===== config.mk =====
export PLATFORM = ihp-sg13g2
export DESIGN_NAME = tc_pl_spi_tx_arb
export DESIGN_NICKNAME = d
export VERILOG_FILES = /design/src/rtl/tc_pl_spi_arb_pkg.sv /design/src/rtl/tc_pl_rr_pick.sv /design/src/rtl/tc_pl_spi_tx_arb.sv
export SDC_FILE = /design/constraint.sdc
export NUM_CORES = 1
export LEC_CHECK = 0
export ABC_AREA = 1
export BUFFER_PORTS_ARGS = -buffer_cell sg13g2_buf_2
export CAP_MARGIN = 20
export CORE_AREA = 20 20 115 118
export DETAILED_ROUTE_END_ITERATION = 6
export DIE_AREA = 0 0 135 138
export PLACE_DENSITY = 0.68
export SLEW_MARGIN = 20
export SYNTH_ARGS = -nofsm -noshare
export SYNTH_HDL_FRONTEND = slang
export SYNTH_HIERARCHICAL = 1
export SYNTH_SLANG_ARGS = --single-unit

===== constraint.sdc =====
create_clock -name clk -period 1.82 [get_ports clk]
set_clock_uncertainty 0.1 [all_clocks]
set_input_delay 0.091 -clock clk [delete_from_list [all_inputs] [get_ports clk]]
set_output_delay 0.091 -clock clk [all_outputs]
set_load 0.01 [all_outputs]

===== src/rtl/tc_pl_spi_arb_pkg.sv =====
// Shared types and constants for the PL SPI transmitter arbiter.
// State encoding, default timing constants and a ceil-log2 helper.
package tc_pl_spi_arb_pkg;

    typedef enum logic [1:0] {
        IDLE  = 2'd0,
        HOLD  = 2'd1,
        DRAIN = 2'd2,
        GAP   = 2'd3
    } arb_state_e;

    localparam int unsigned GAP_CYC_DEF = 4;
    localparam int unsigned TMO_CYC_DEF = 4096;

    // Ceil-log2 usable in constant expressions (port and parameter widths).
    function automatic int unsigned clog2(input int unsigned v);
        int unsigned r;
        r = 0;
        while ((64'd1 << r) < 64'(v)) begin
            r = r + 1;
        end
        return r;
    endfunction

endpackage


===== src/rtl/tc_pl_rr_pick.sv =====
// Round-robin picker: first set request searching upward from last+1 with wrap.
// Purely combinational; returns one-hot pick, its index and an any-request flag.
module tc_pl_rr_pick
    import tc_pl_spi_arb_pkg::*;
#(
    parameter  int unsigned NREQ = 4,
    localparam int unsigned IW   = clog2(NREQ)
) (
    input  logic [NREQ-1:0] req,
    input  logic [IW-1:0]   last,
    output logic [NREQ-1:0] pick,
    output logic [IW-1:0]   idx,
    output logic            any
);

    always_comb begin
        logic          found;
        logic [IW-1:0] j;
        pick  = '0;
        idx   = '0;
        found = 1'b0;
        j     = '0;
        // k=NREQ wraps back onto last itself, so it has the lowest priority
        for (int unsigned k = 1; k <= NREQ; k++) begin
            j = IW'((32'(last) + k) % NREQ);
            if (!found && req[j]) begin
                found   = 1'b1;
                pick[j] = 1'b1;
                idx     = j;
            end
        end
    end

    assign any = |req;

endmodule


===== src/rtl/tc_pl_spi_tx_arb.sv =====
// Round-robin arbiter sharing one SPI byte transmitter among NREQ setters.
// Routes the handshake to the granted requester, holds chip-select until drain.
module tc_pl_spi_tx_arb
    import tc_pl_spi_arb_pkg::*;
#(
    parameter int unsigned NREQ    = 4,
    parameter int unsigned SPI0_0  = 8,
    parameter int unsigned GAP_CYC = GAP_CYC_DEF,
    parameter int unsigned TMO_CYC = TMO_CYC_DEF
) (
    input  logic                     clk,
    input  logic                     rst,
    input  logic [NREQ-1:0]          rq_req,
    output logic [NREQ-1:0]          rq_gnt,
    output logic [NREQ-1:0]          rq_idle,
    output logic [NREQ-1:0]          rq_dreq,
    input  logic [NREQ-1:0]          rq_valid,
    input  logic [NREQ*SPI0_0-1:0]   rq_data,
    input  logic                     stx_idle,
    input  logic                     stx_dreq,
    output logic                     stx_valid,
    output logic [SPI0_0-1:0]        stx_data,
    output logic [NREQ-1:0]          spi_sel,
    output logic                     arb_busy,
    output logic                     tmo_err,
    output logic [clog2(NREQ)-1:0]   tmo_id
);

    localparam int unsigned IW = clog2(NREQ);
    localparam int unsigned TW = clog2(TMO_CYC);
    localparam int unsigned GW = clog2(GAP_CYC + 1);

    localparam logic [TW-1:0] TMO_LAST = TW'(TMO_CYC - 1);
    localparam logic [TW-1:0] TMO_SAT  = '1;
    localparam logic [GW-1:0] GAP_LAST = GW'(GAP_CYC - 1);

    arb_state_e state, state_nx;

    logic [IW-1:0]   last, last_nx;
    logic [TW-1:0]   tcnt, tcnt_nx;
    logic [GW-1:0]   gcnt, gcnt_nx;
    logic [NREQ-1:0] gnt_nx, sel_nx;
    logic            tmo_err_nx;
    logic [IW-1:0]   tmo_id_nx;

    logic [NREQ-1:0] pick_oh;
    logic [IW-1:0]   pick_idx;
    logic            pick_any;
    logic            req_g;
    logic            tmo_hit;
    logic            hold;

    logic [SPI0_0-1:0] data_a [NREQ];

    tc_pl_rr_pick #(
        .NREQ (NREQ)
    ) u_pick (
        .req  (rq_req),
        .last (last),
        .pick (pick_oh),
        .idx  (pick_idx),
        .any  (pick_any)
    );

    // last doubles as the granted index while in HOLD
    assign req_g   = rq_req[last];
    assign tmo_hit = req_g && (tcnt == TMO_LAST);
    assign hold    = (state == HOLD);

    // State and registered outputs
    always_ff @(posedge clk or posedge rst) begin
        if (rst) begin
            state   <= IDLE;
            rq_gnt  <= '0;
            spi_sel <= '0;
            last    <= IW'(NREQ - 1);
            tcnt    <= '0;
            gcnt    <= '0;
            tmo_err <= 1'b0;
            tmo_id  <= '0;
        end else begin
            state   <= state_nx;
            rq_gnt  <= gnt_nx;
            spi_sel <= sel_nx;
            last    <= last_nx;
            tcnt    <= tcnt_nx;
            gcnt    <= gcnt_nx;
            tmo_err <= tmo_err_nx;
            tmo_id  <= tmo_id_nx;
        end
    end

    // Next-state logic
    always_comb begin
        state_nx = state;
        case (state)
            IDLE:    if (pick_any && stx_idle)  state_nx = HOLD;
            HOLD:    if (!req_g || tmo_hit)     state_nx = DRAIN;
            DRAIN:   if (stx_idle)              state_nx = GAP;
            GAP:     if (gcnt == GAP_LAST)      state_nx = IDLE;
            default:                            state_nx = IDLE;
        endcase
    end

    // Next values of the registered outputs and counters
    always_comb begin
        gnt_nx     = rq_gnt;
        sel_nx     = spi_sel;
        last_nx    = last;
        tcnt_nx    = tcnt;
        gcnt_nx    = gcnt;
        tmo_err_nx = 1'b0;
        tmo_id_nx  = tmo_id;
        case (state)
            IDLE: begin
                if (pick_any && stx_idle) begin
                    gnt_nx  = pick_oh;
                    sel_nx  = pick_oh;
                    last_nx = pick_idx;
                    tcnt_nx = '0;
                end
            end
            HOLD: begin
                if (!req_g) begin
                    gnt_nx = '0;
                end else if (tmo_hit) begin
                    gnt_nx     = '0;
                    tmo_err_nx = 1'b1;
                    tmo_id_nx  = last;
                end else if (tcnt != TMO_SAT) begin
                    tcnt_nx = tcnt + TW'(1);
                end
            end
            DRAIN: begin
                if (stx_idle) begin
                    sel_nx  = '0;
                    gcnt_nx = '0;
                end
            end
            GAP: begin
                gcnt_nx = gcnt + GW'(1);
            end
            default: begin
                gnt_nx = '0;
                sel_nx = '0;
            end
        endcase
    end

    for (genvar i = 0; i < NREQ; i++) begin : g_unpack
        assign data_a[i] = rq_data[i*SPI0_0 +: SPI0_0];
    end

    // Combinational routing, gated by registered state so reset silences it
    assign rq_idle   = hold ? (rq_gnt & {NREQ{stx_idle}}) : '0;
    assign rq_dreq   = hold ? (rq_gnt & {NREQ{stx_dreq}}) : '0;
    assign stx_valid = hold & rq_valid[last];
    assign stx_data  = hold ? data_a[last] : '0;
    assign arb_busy  = (state != IDLE);

endmodule


==> metrics.cfg, run 1 <==
[drt]
drtIter0Drc=76
routed-via-count=2370
ant_nets=0
viasPerCell=5.52
drt_pass1_iterations=4
routed_wl_mm=9.02
wire_per_inst_um=21.0
drc=0

[worst_hold_path]
min_path_type=input pin to async pin

[cells_and_area]
nFillCells=568
fin_nets=473
drive_above_1_share_pct=23.8
finish.instance_area_um2=4840
area_delta_synth_final_pct=22.2
diodes=0

[place]
post-place-ws_ps=166
numPortBuffers=72
hpwl_mm=7.48
place_congestion=0.495
dpl_cell_area_um2=4680

[setup_path]
reg2reg_setup_slack_ps=200
startpoint_type=flop
path_class=flop to primary output
arrival_ps=1450
crit_path_max_fanout=8
cp-end-kind=primary output
cp-startpoint=last[0]$_DFFE_PP1P_
cp-endpoint=stx_valid
cp_data_required_time_ps=1630
r2r_cells=10
r2r-end=tcnt[1]$_DFFE_PP0P_
worstReg2RegStart=tcnt[0]$_DFFE_PP0P_

[pwr]
p_comb_share_pct=46.2
ir_worst_vdd_uv=8310
power.share.clock_pct=12.0
pwr-share-seq_pct=41.8
leakage_nw=270
power_density_nw_per_um2=592
intPower_mw=1.78
p_sw_mw=1.09
swShare_pct=38.0

[yosys]
synthesis.instances=331
yosysWarnings=4
yosysSeqAreaShare_pct=37.1
yosysTopAreaCell=dfrbpq_1
syn-cell-area_um2=3960
syn_avg_cell_area_um2=12.0
yosysTopAreaCellShare_pct=37.1
synth_seq_cells=30
ys_types=22
synth_area_leaders=dfrbpq_1, nand2_1, a21oi_1, nand3_1, nor2_1
syn_nets=375

[sta]
finalCriticalPeriod_ps=1640
finalSetupViolCount=0
hold_viol=0
tightest_slew_ps=246
max_freq_ghz=0.611
fanout_violations=0
finalCritPeriodShare_pct=90.0
setup_ws_ps=183
drv_slew=0
slew-limit-headroom_pct=90.2
rsz0062_at_grt=false
fin_tns_setup_ps=0

[floorplan]
chipHeight_um=138
start_util_pct=44.4
core_area_um2=8940
die-width_um=135
die-area_um2=18600
nWellTaps=0
placementRows=25
ios=73

[global_routing]
overflow=0
grt.total_usage_pct=6.82
grt_max_degree=9
antenna_found_initial=0
grt_first_pass_wirelength_mm=14.4
grt_pass1_vias=2318

[cts]
cts_hold_buf=0
clockBufferDepth=2
cts-buffers-inserted=9
h-tree-depth=3
cts_tree=done
clkSlewWorstSetupHoldPaths_ps=40
cts.sinks=30
cts-root-buf=buf_4
clock_latency_ps=220

[flow_run]
drv_cap=0

[outcome]
status=completed

==> power groups by stage <==
stage                     clock, mW  combinational (mW)  sequential (mW)
after floorplan                   0               0.930             1.20
after global placement            0                1.30             1.21
after detailed placement          0                1.32             1.21
after CTS                     0.355                1.33             1.20
after global routing          0.381                1.49             1.22
final                         0.345                1.32             1.20
==> layout by cell type, fill, tap and decap left out <==
cell type,synthesis,routed
buf_2,0,77
nand2_1,75,75
inv_1,40,42
a21oi_1,34,34
nor2_1,32,32
dfrbpq_1,30,30
nand3_1,28,28
nand2b_1,21,21
buf_1,9,21
o21ai_1,20,20
buf_4,0,9
nand4_1,8,8
nor2_2,6,6
nand2_2,6,6
nor3_1,4,4
xnor2_1,4,4
nor3_2,2,2
a22oi_1,2,2
xor2_1,2,2
inv_2,2,2
and2_1,2,2
nand3b_1,1,1
a21o_1,1,1
==> metal layers <==
layer   global-route usage (%)  vias to the layer above  wire [um]
Metal1                       -                     1281          -
Metal2                    19.6                     1052       5720
Metal3                    8.89                       33       3140
Metal4                       0                        4        158
Metal5                       0                        -         10
==> Yosys cell counts <==
library cell,n
a21o_1,1
a21oi_1,34
a22oi_1,2
and2_1,2
buf_1,9
buf_8,2
dfrbpq_1,30
inv_1,40
inv_2,2
nand2_1,75
nand2_2,6
nand2b_1,21
nand3_1,28
nand3b_1,1
nand4_1,8
nor2_1,32
nor2_2,6
nor3_1,4
nor3_2,2
o21ai_1,20
xnor2_1,4
xor2_1,2
==> stage by stage <==
step | std cells | power (mW) | hold WS, ps | utilization, %
after global routing | 429 | 3.08 | 88.3 | 54.2
after detailed placement | 416 | 2.53 | 182 | 52.4
after global placement | 416 | 2.51 | 177 | 52.4
final | 429 | 2.87 | 67.7 | 54.2
after floorplan | 331 | 2.13 | 158 | -
after CTS | 427 | 2.88 | 68.0 | 54.0
==> final cells by class <==
class	instances	area (um^2)	area share [%]
clock buffer	9	131	2.70
clock inverter	2	10.9	0.225
inverter	42	232	4.79
multi-input combinational	248	2150	44.4
sequential	30	1470	30.3
timing repair buffer	98	851	17.6
==> kinds of logic after synthesis <==
logic type / after synthesis / share of synthesized area, %
buffers and inverters: 53 / 8.70
and+or+nand+nor: 185 / 38.8
xor gates and xnor gates: 6 / 2.20
DFF: 30 / 37.1
AOI/OAI and AO/OA: 57 / 13.2
==> repair_timing <==
| item | in CTS | in global routing |
|---|---|---|
| setup buffers | 0 | 2 |
| gates resized for setup | 0 | 2 |
| setup endpoints to repair | 0 | 12 |
==> registers in the layout, indices dropped and copies added, names as in the netlist <==
signal / count
gcnt: 3
tmo_id: 2
state: 2
rq_gnt: 4
tmo_err: 1
tcnt: 12
last: 2
spi_sel: 4
==> how the worst min path moves through the flow <==
stage	slack [ps]	end	startpoint	depth (start not counted)
after global placement	180	gcnt[2]$_DFFE_PP0P_	gcnt[2]$_DFFE_PP0P_	2
final	70	gcnt[0]$_DFFE_PP0P_	rst	2
after detailed placement	180	gcnt[2]$_DFFE_PP0P_	gcnt[2]$_DFFE_PP0P_	2
after CTS	70	gcnt[0]$_DFFE_PP0P_	rst	2
after floorplan	160	tmo_err	tmo_err$_DFF_PP0_	0
after global routing	90	gcnt[0]$_DFFE_PP0P_	rst	2
==> worst max-delay path: stages, from the launching register on <==
cell	delay (ps)
dfrbpq_1	250
inv_1	130
buf_1	140
buf_2	120
buf_1	120
buf_2	130
nand2b_1	60
nand3_1	90
a21oi_1	90
buf_2	100
Note: power is estimated with default switching activity, not from simulation.
==> run 2: changes to the inputs <==
--- a/config.mk
+++ b/config.mk
@@ -11,6 +11,7 @@
 export CORE_AREA = 20 20 115 118
 export DETAILED_ROUTE_END_ITERATION = 6
 export DIE_AREA = 0 0 135 138
+export HOLD_SLACK_MARGIN = 0.08
 export PLACE_DENSITY = 0.68
 export SLEW_MARGIN = 20
 export SYNTH_ARGS = -nofsm -noshare
==> metrics.cfg, run 2 (same netlist as run 1, synthesis figures left out) <==
[sta]
drv_slew=0  ; unchanged
rsz0062_at_grt=false
max_freq_ghz=0.611  ; about the same
finalCritPeriodShare_pct=90.0  ; about the same
hold_viol=0  ; unchanged
finalCriticalPeriod_ps=1640  ; +0.503 ps
finalSetupViolCount=0  ; unchanged
fin_tns_setup_ps=0  ; unchanged
setup_ws_ps=182  ; -0.503 ps
fanout_violations=0  ; unchanged
slew-limit-headroom_pct=90.2  ; unchanged
tightest_slew_ps=246  ; -0.000238 ps

[cells_and_area]
fin_cells=430  ; +0.23%
reg_top3=tcnt: 12 flops, rq_gnt: 4 flops, spi_sel: 4 flops
drive_above_1_share_pct=23.7  ; -0.055 points
diodes=0  ; unchanged
top_register=tcnt
layout_commonest_cell=buf_2
area_delta_synth_final_pct=22.6
largest_reg_flops=12  ; unchanged
fin_nets=474  ; +0.21%
mostFrequentLayoutCells=buf_2, nand2_1, inv_1
final_core_util_pct=54.4  ; +0.18 points

[setup_path]
cp-end-kind=primary output
cp_data_required_time_ps=1630  ; about the same
startpoint_type=flop
crit_path_max_fanout=8  ; unchanged
arrival_ps=1450  ; about the same
path_class=flop to primary output

[global_routing]
antenna_found_initial=0  ; unchanged
grt.total_usage_pct=6.83  ; about the same
grt_pass1_vias=2324  ; +0.26%
grt_max_degree=9  ; unchanged
overflow=0  ; unchanged
grt_first_pass_wirelength_mm=14.4  ; +0.10%

[drt]
routed_wl_mm=9.02  ; about the same
viasPerCell=5.45  ; -1.4%
drc=0  ; unchanged
ant_nets=0  ; unchanged
wire_per_inst_um=21.0  ; -0.24%
drtIter0Drc=84  ; +11%
routed-via-count=2343  ; -1.1%
drt_pass1_iterations=4  ; unchanged

[pwr]
pwr-share-seq_pct=41.8  ; about the same
swShare_pct=38.0  ; about the same
power_density_nw_per_um2=591  ; -0.25%
leakage_nw=269  ; -0.14%
power.share.clock_pct=12.0  ; about the same
intPower_mw=1.78  ; about the same
p_sw_mw=1.09  ; +0.12%
ir_worst_vdd_uv=8310  ; about the same
p_comb_share_pct=46.2  ; about the same

[cts]
cts_tree=done
clkSlewWorstSetupHoldPaths_ps=40  ; about the same
clockBufferDepth=2  ; unchanged
h-tree-depth=3  ; unchanged
cts.sinks=30  ; unchanged
cts-buffers-inserted=9  ; unchanged
clock_latency_ps=220  ; about the same
cts-root-buf=buf_4

[flow_run]
drv_cap=0  ; unchanged

[place]
hpwl_mm=7.48  ; unchanged
numPortBuffers=72  ; unchanged
post-place-ws_ps=166  ; unchanged
place_congestion=0.495  ; unchanged
dp.cells=416  ; unchanged

[floorplan]
nWellTaps=0  ; unchanged
ios=73  ; unchanged
start_util_pct=44.4  ; unchanged
chipHeight_um=138  ; unchanged
core_area_um2=8940  ; unchanged
placementRows=25  ; unchanged
die-area_um2=18600  ; unchanged
die-width_um=135  ; unchanged

[outcome]
status=completed

[worst_hold_path]
min_path_type=input pin to flop

-- run 2: cell types whose count changed in the layout (fill, tap and decap cells not counted), sizes merged --
cell         delta
dlygate4sd3     +1
-- run 2: per-layer routing --
layer	up-vias	global-route usage, %	routed length (um)	part of all wire, %
Metal1	1283	-	-	-
Metal2	1037	19.6	5780	64
Metal3	23	8.91	3110	34
Metal4	0	0	135	1.5
Metal5	-	0	0	0
-- run 2: path summary, 6_finish.rpt --
kind                                startpoint                     end  slack, ps  depth (start not counted)
setup / recovery           last[0]$_DFFE_PP1P_               stx_valid        180                          9
hold / removal                        stx_idle     gcnt[0]$_DFFE_PP0P_        120                          4
setup reg to reg           tcnt[0]$_DFFE_PP0P_     tcnt[1]$_DFFE_PP0P_        200                         10
hold reg to reg            gcnt[2]$_DFFE_PP0P_     gcnt[2]$_DFFE_PP0P_        190                          2
max in group asynchronous                  rst  spi_sel[1]$_DFFE_PP0P_        720                          5
min in group asynchronous                  rst     gcnt[0]$_DFFE_PP0P_        450                          3
-- run 2: cell type report --
class | count | area (um^2)
fillers | 566 | 4080
multi-input cells | 248 | 2150
flip-flops and latches | 30 | 1470
repair buffers | 99 | 867
inverters | 42 | 232
clock buffers | 9 | 131
clock inverters | 2 | 10.9
-- run 2: what timing repair did --
| item | CTS | global route |
|---|---|---|
| setup endpoints to repair | 0 | 12 |
| resized for setup | 0 | 2 |
| setup buffers | 0 | 2 |
| hold buffers | 1 | 0 |
| endpoints found under the hold margin | 3 | 0 |
-- run 2: power by group through the flow --
| stage | Combinational, mW | Sequential (mW) | Clock [mW] |
|---|---|---|---|
| 2_1_floorplan | 0.930 | 1.20 | 0 |
| 3_3_place_gp | 1.30 | 1.21 | 0 |
| 3_5_place_dp | 1.32 | 1.21 | 0 |
| 4_1_cts | 1.33 | 1.20 | 0.355 |
| 5_1_grt | 1.49 | 1.22 | 0.381 |
| 6_report | 1.33 | 1.20 | 0.344 |
-- run 2: worst max-delay path, stage by stage, from the launching register on --
cell,delay [ps]
dfrbpq_1,250
inv_1,130
buf_1,140
buf_2,120
buf_1,120
buf_2,140
nand2b_1,60
nand3_1,80
a21oi_1,90
buf_2,100
-- run 2: metrics by stage --
step	instance area [um^2]	hold slack, ps	power [mW]
2_1_floorplan	3960	158	2.13
3_3_place_gp	4680	177	2.51
3_5_place_dp	4680	182	2.53
4_1_cts	4840	102	2.89
5_1_grt	4860	125	3.08
6_report	4860	116	2.87
==> run 3: changes to the inputs <==
==> constraint.sdc (replaced) <==
create_clock -name clk -period 1.82 [get_ports clk]
set_clock_uncertainty 0.1 [all_clocks]
set_input_delay 0.273 -clock clk [delete_from_list [all_inputs] [get_ports clk]]
set_output_delay 0.273 -clock clk [all_outputs]
set_load 0.01 [all_outputs]
==> metrics.cfg, run 3 (same netlist as run 1, synthesis figures left out) <==
[cells_and_area]
top_register=tcnt
drive_above_1_share_pct=23.8  ; +0.044 points
final_core_util_pct=53.9  ; -0.51 points
area_delta_synth_final_pct=21.5
fin_nets=469  ; -1.1%
diodes=0  ; unchanged
largest_reg_flops=12  ; unchanged
reg_top3=tcnt: 12 flops, rq_gnt: 4 flops, spi_sel: 4 flops
finish.instance_area_um2=4820  ; -0.93%
mostFrequentLayoutCells=nand2_1, buf_2, inv_1

[cts]
clock_latency_ps=220  ; about the same
cts.sinks=30  ; unchanged
cts_hold_buf=0  ; -1
h-tree-depth=3  ; unchanged
cts-buffers-inserted=9  ; unchanged
clockBufferDepth=2  ; unchanged
cts_tree=done
postCtsSetupRepairBufs=0  ; unchanged
cts-root-buf=buf_4
clkSlewWorstSetupHoldPaths_ps=40  ; about the same
ctsResizeCount=0  ; unchanged

[drt]
drt_pass1_iterations=4  ; unchanged
drt-metal2-wl_mm=5.69  ; -1.6%
wire_per_inst_um=20.8  ; -1.1%
drc=0  ; unchanged
ant_nets=0  ; unchanged
wl_metal4_um=116  ; -14%
drtIter0Drc=112  ; +33%
routed_wl_mm=8.82  ; -2.2%
route.metal3.wl_mm=3.02  ; -2.8%
viasPerCell=5.42  ; -0.59%
routed-via-count=2302  ; -1.7%

[floorplan]
start_util_pct=44.4  ; unchanged
core_area_um2=8940  ; unchanged
die-area_um2=18600  ; unchanged
placementRows=25  ; unchanged
ios=73  ; unchanged
die-width_um=135  ; unchanged
chipHeight_um=138  ; unchanged
nWellTaps=0  ; unchanged

[sta]
max_freq_ghz=0.596  ; -2.4%
finalSetupViolCount=0  ; unchanged
finalCritPeriodShare_pct=92.2  ; +2.2 points
hold_viol=0  ; unchanged
finalCriticalPeriod_ps=1680  ; +40.0 ps
drv_slew=0  ; unchanged
rsz0062_at_grt=false
tightest_slew_ps=236  ; -9.47 ps
fanout_violations=0  ; unchanged
fin_tns_setup_ps=0  ; unchanged
slew-limit-headroom_pct=90.6  ; +0.38 points

[setup_path]
arrival_ps=1300  ; -150 ps
crit_path_max_fanout=8  ; unchanged
path_class=flop to primary output
cp-end-kind=primary output
cp_data_required_time_ps=1450  ; -180 ps
startpoint_type=flop

[global_routing]
grt.total_usage_pct=6.82  ; about the same
grt_max_degree=9  ; unchanged
overflow=0  ; unchanged
grt_first_pass_wirelength_mm=14.3  ; -0.65%
grt_pass1_vias=2306  ; -0.77%
antenna_found_initial=0  ; unchanged

[place]
numPortBuffers=72  ; unchanged
place_congestion=0.483  ; -2.4%
hpwl_mm=7.30  ; -2.3%
dpl_cell_area_um2=4670  ; -0.31%

[pwr]
leakage_nw=273  ; +1.4%
swShare_pct=38.0  ; -0.050 points
pwr-share-seq_pct=42.0  ; +0.2 points
power.share.clock_pct=11.9  ; about the same
intPower_mw=1.77  ; -0.34%
power_density_nw_per_um2=594  ; +0.52%
ir_worst_vdd_uv=6030  ; -27%
p_comb_share_pct=46.0  ; -0.2 points
p_sw_mw=1.09  ; -0.55%

[flow_run]
drv_cap=0  ; unchanged

[worst_hold_path]
min_path_type=flop to flop

[outcome]
status=completed

==> run 3: path summary, 6_finish.rpt <==
check / startpoint / end / slack (ps) / cells after the start
max: last[0]$_DFFE_PP1P_ / stx_valid / 140 / 7
min: tmo_id[0]$_DFFE_PP0P_ / tmo_id[0]$_DFFE_PP0P_ / 190 / 2
max reg2reg: last[0]$_DFFE_PP1P_ / spi_sel[3]$_DFFE_PP0P_ / 210 / 13
min reg2reg: tmo_id[0]$_DFFE_PP0P_ / tmo_id[0]$_DFFE_PP0P_ / 190 / 2
max in group asynchronous: rst / state[0]$_DFFE_PP0P_ / 1100 / 3
min in group asynchronous: rst / gcnt[1]$_DFFE_PP0P_ / 220 / 2
==> run 3: worst max-delay path: stages (launching register included) <==
cell	delay (ps)
dfrbpq_1	230
inv_1	150
buf_1	190
buf_1	190
a21oi_1	100
o21ai_1	60
a21oi_1	80
buf_2	100
==> run 3: power by group through the flow <==
stage,clock network [mW],logic (mW),registers [mW]
3_3_place_gp,0,1.30,1.21
4_1_cts,0.353,1.31,1.20
2_1_floorplan,0,0.930,1.20
3_5_place_dp,0,1.31,1.21
6_report,0.341,1.32,1.20
5_1_grt,0.381,1.48,1.22
==> run 3: stage by stage <==
stage               power (mW)  instances  hold WS (ps)  setup slack, ps
floorplan                 2.13        331           165              197
global placement          2.51        414           177              195
detailed placement        2.52        414           183              188
CTS                       2.86        425           193              114
global route              3.08        425           205            0.820
finish                    2.86        425           195              142
==> run 3: final cells by class <==
type | instances | area [um^2]
clock inverter | 2 | 10.9
fill | 559 | 4120
inverter | 42 | 232
sequential | 30 | 1470
multi-input combinational | 248 | 2150
clock buffer | 9 | 131
timing repair buffer | 94 | 818
==> run 3: routing by layer <==
layer | GRT usage (%) | vias up | share of wire (%)
Metal3 | 9.08 | 38 | 34
Metal1 | - | 1277 | -
Metal2 | 19.3 | 987 | 64
Metal5 | 0 | - | 0
Metal4 | 0 | 0 | 1.3
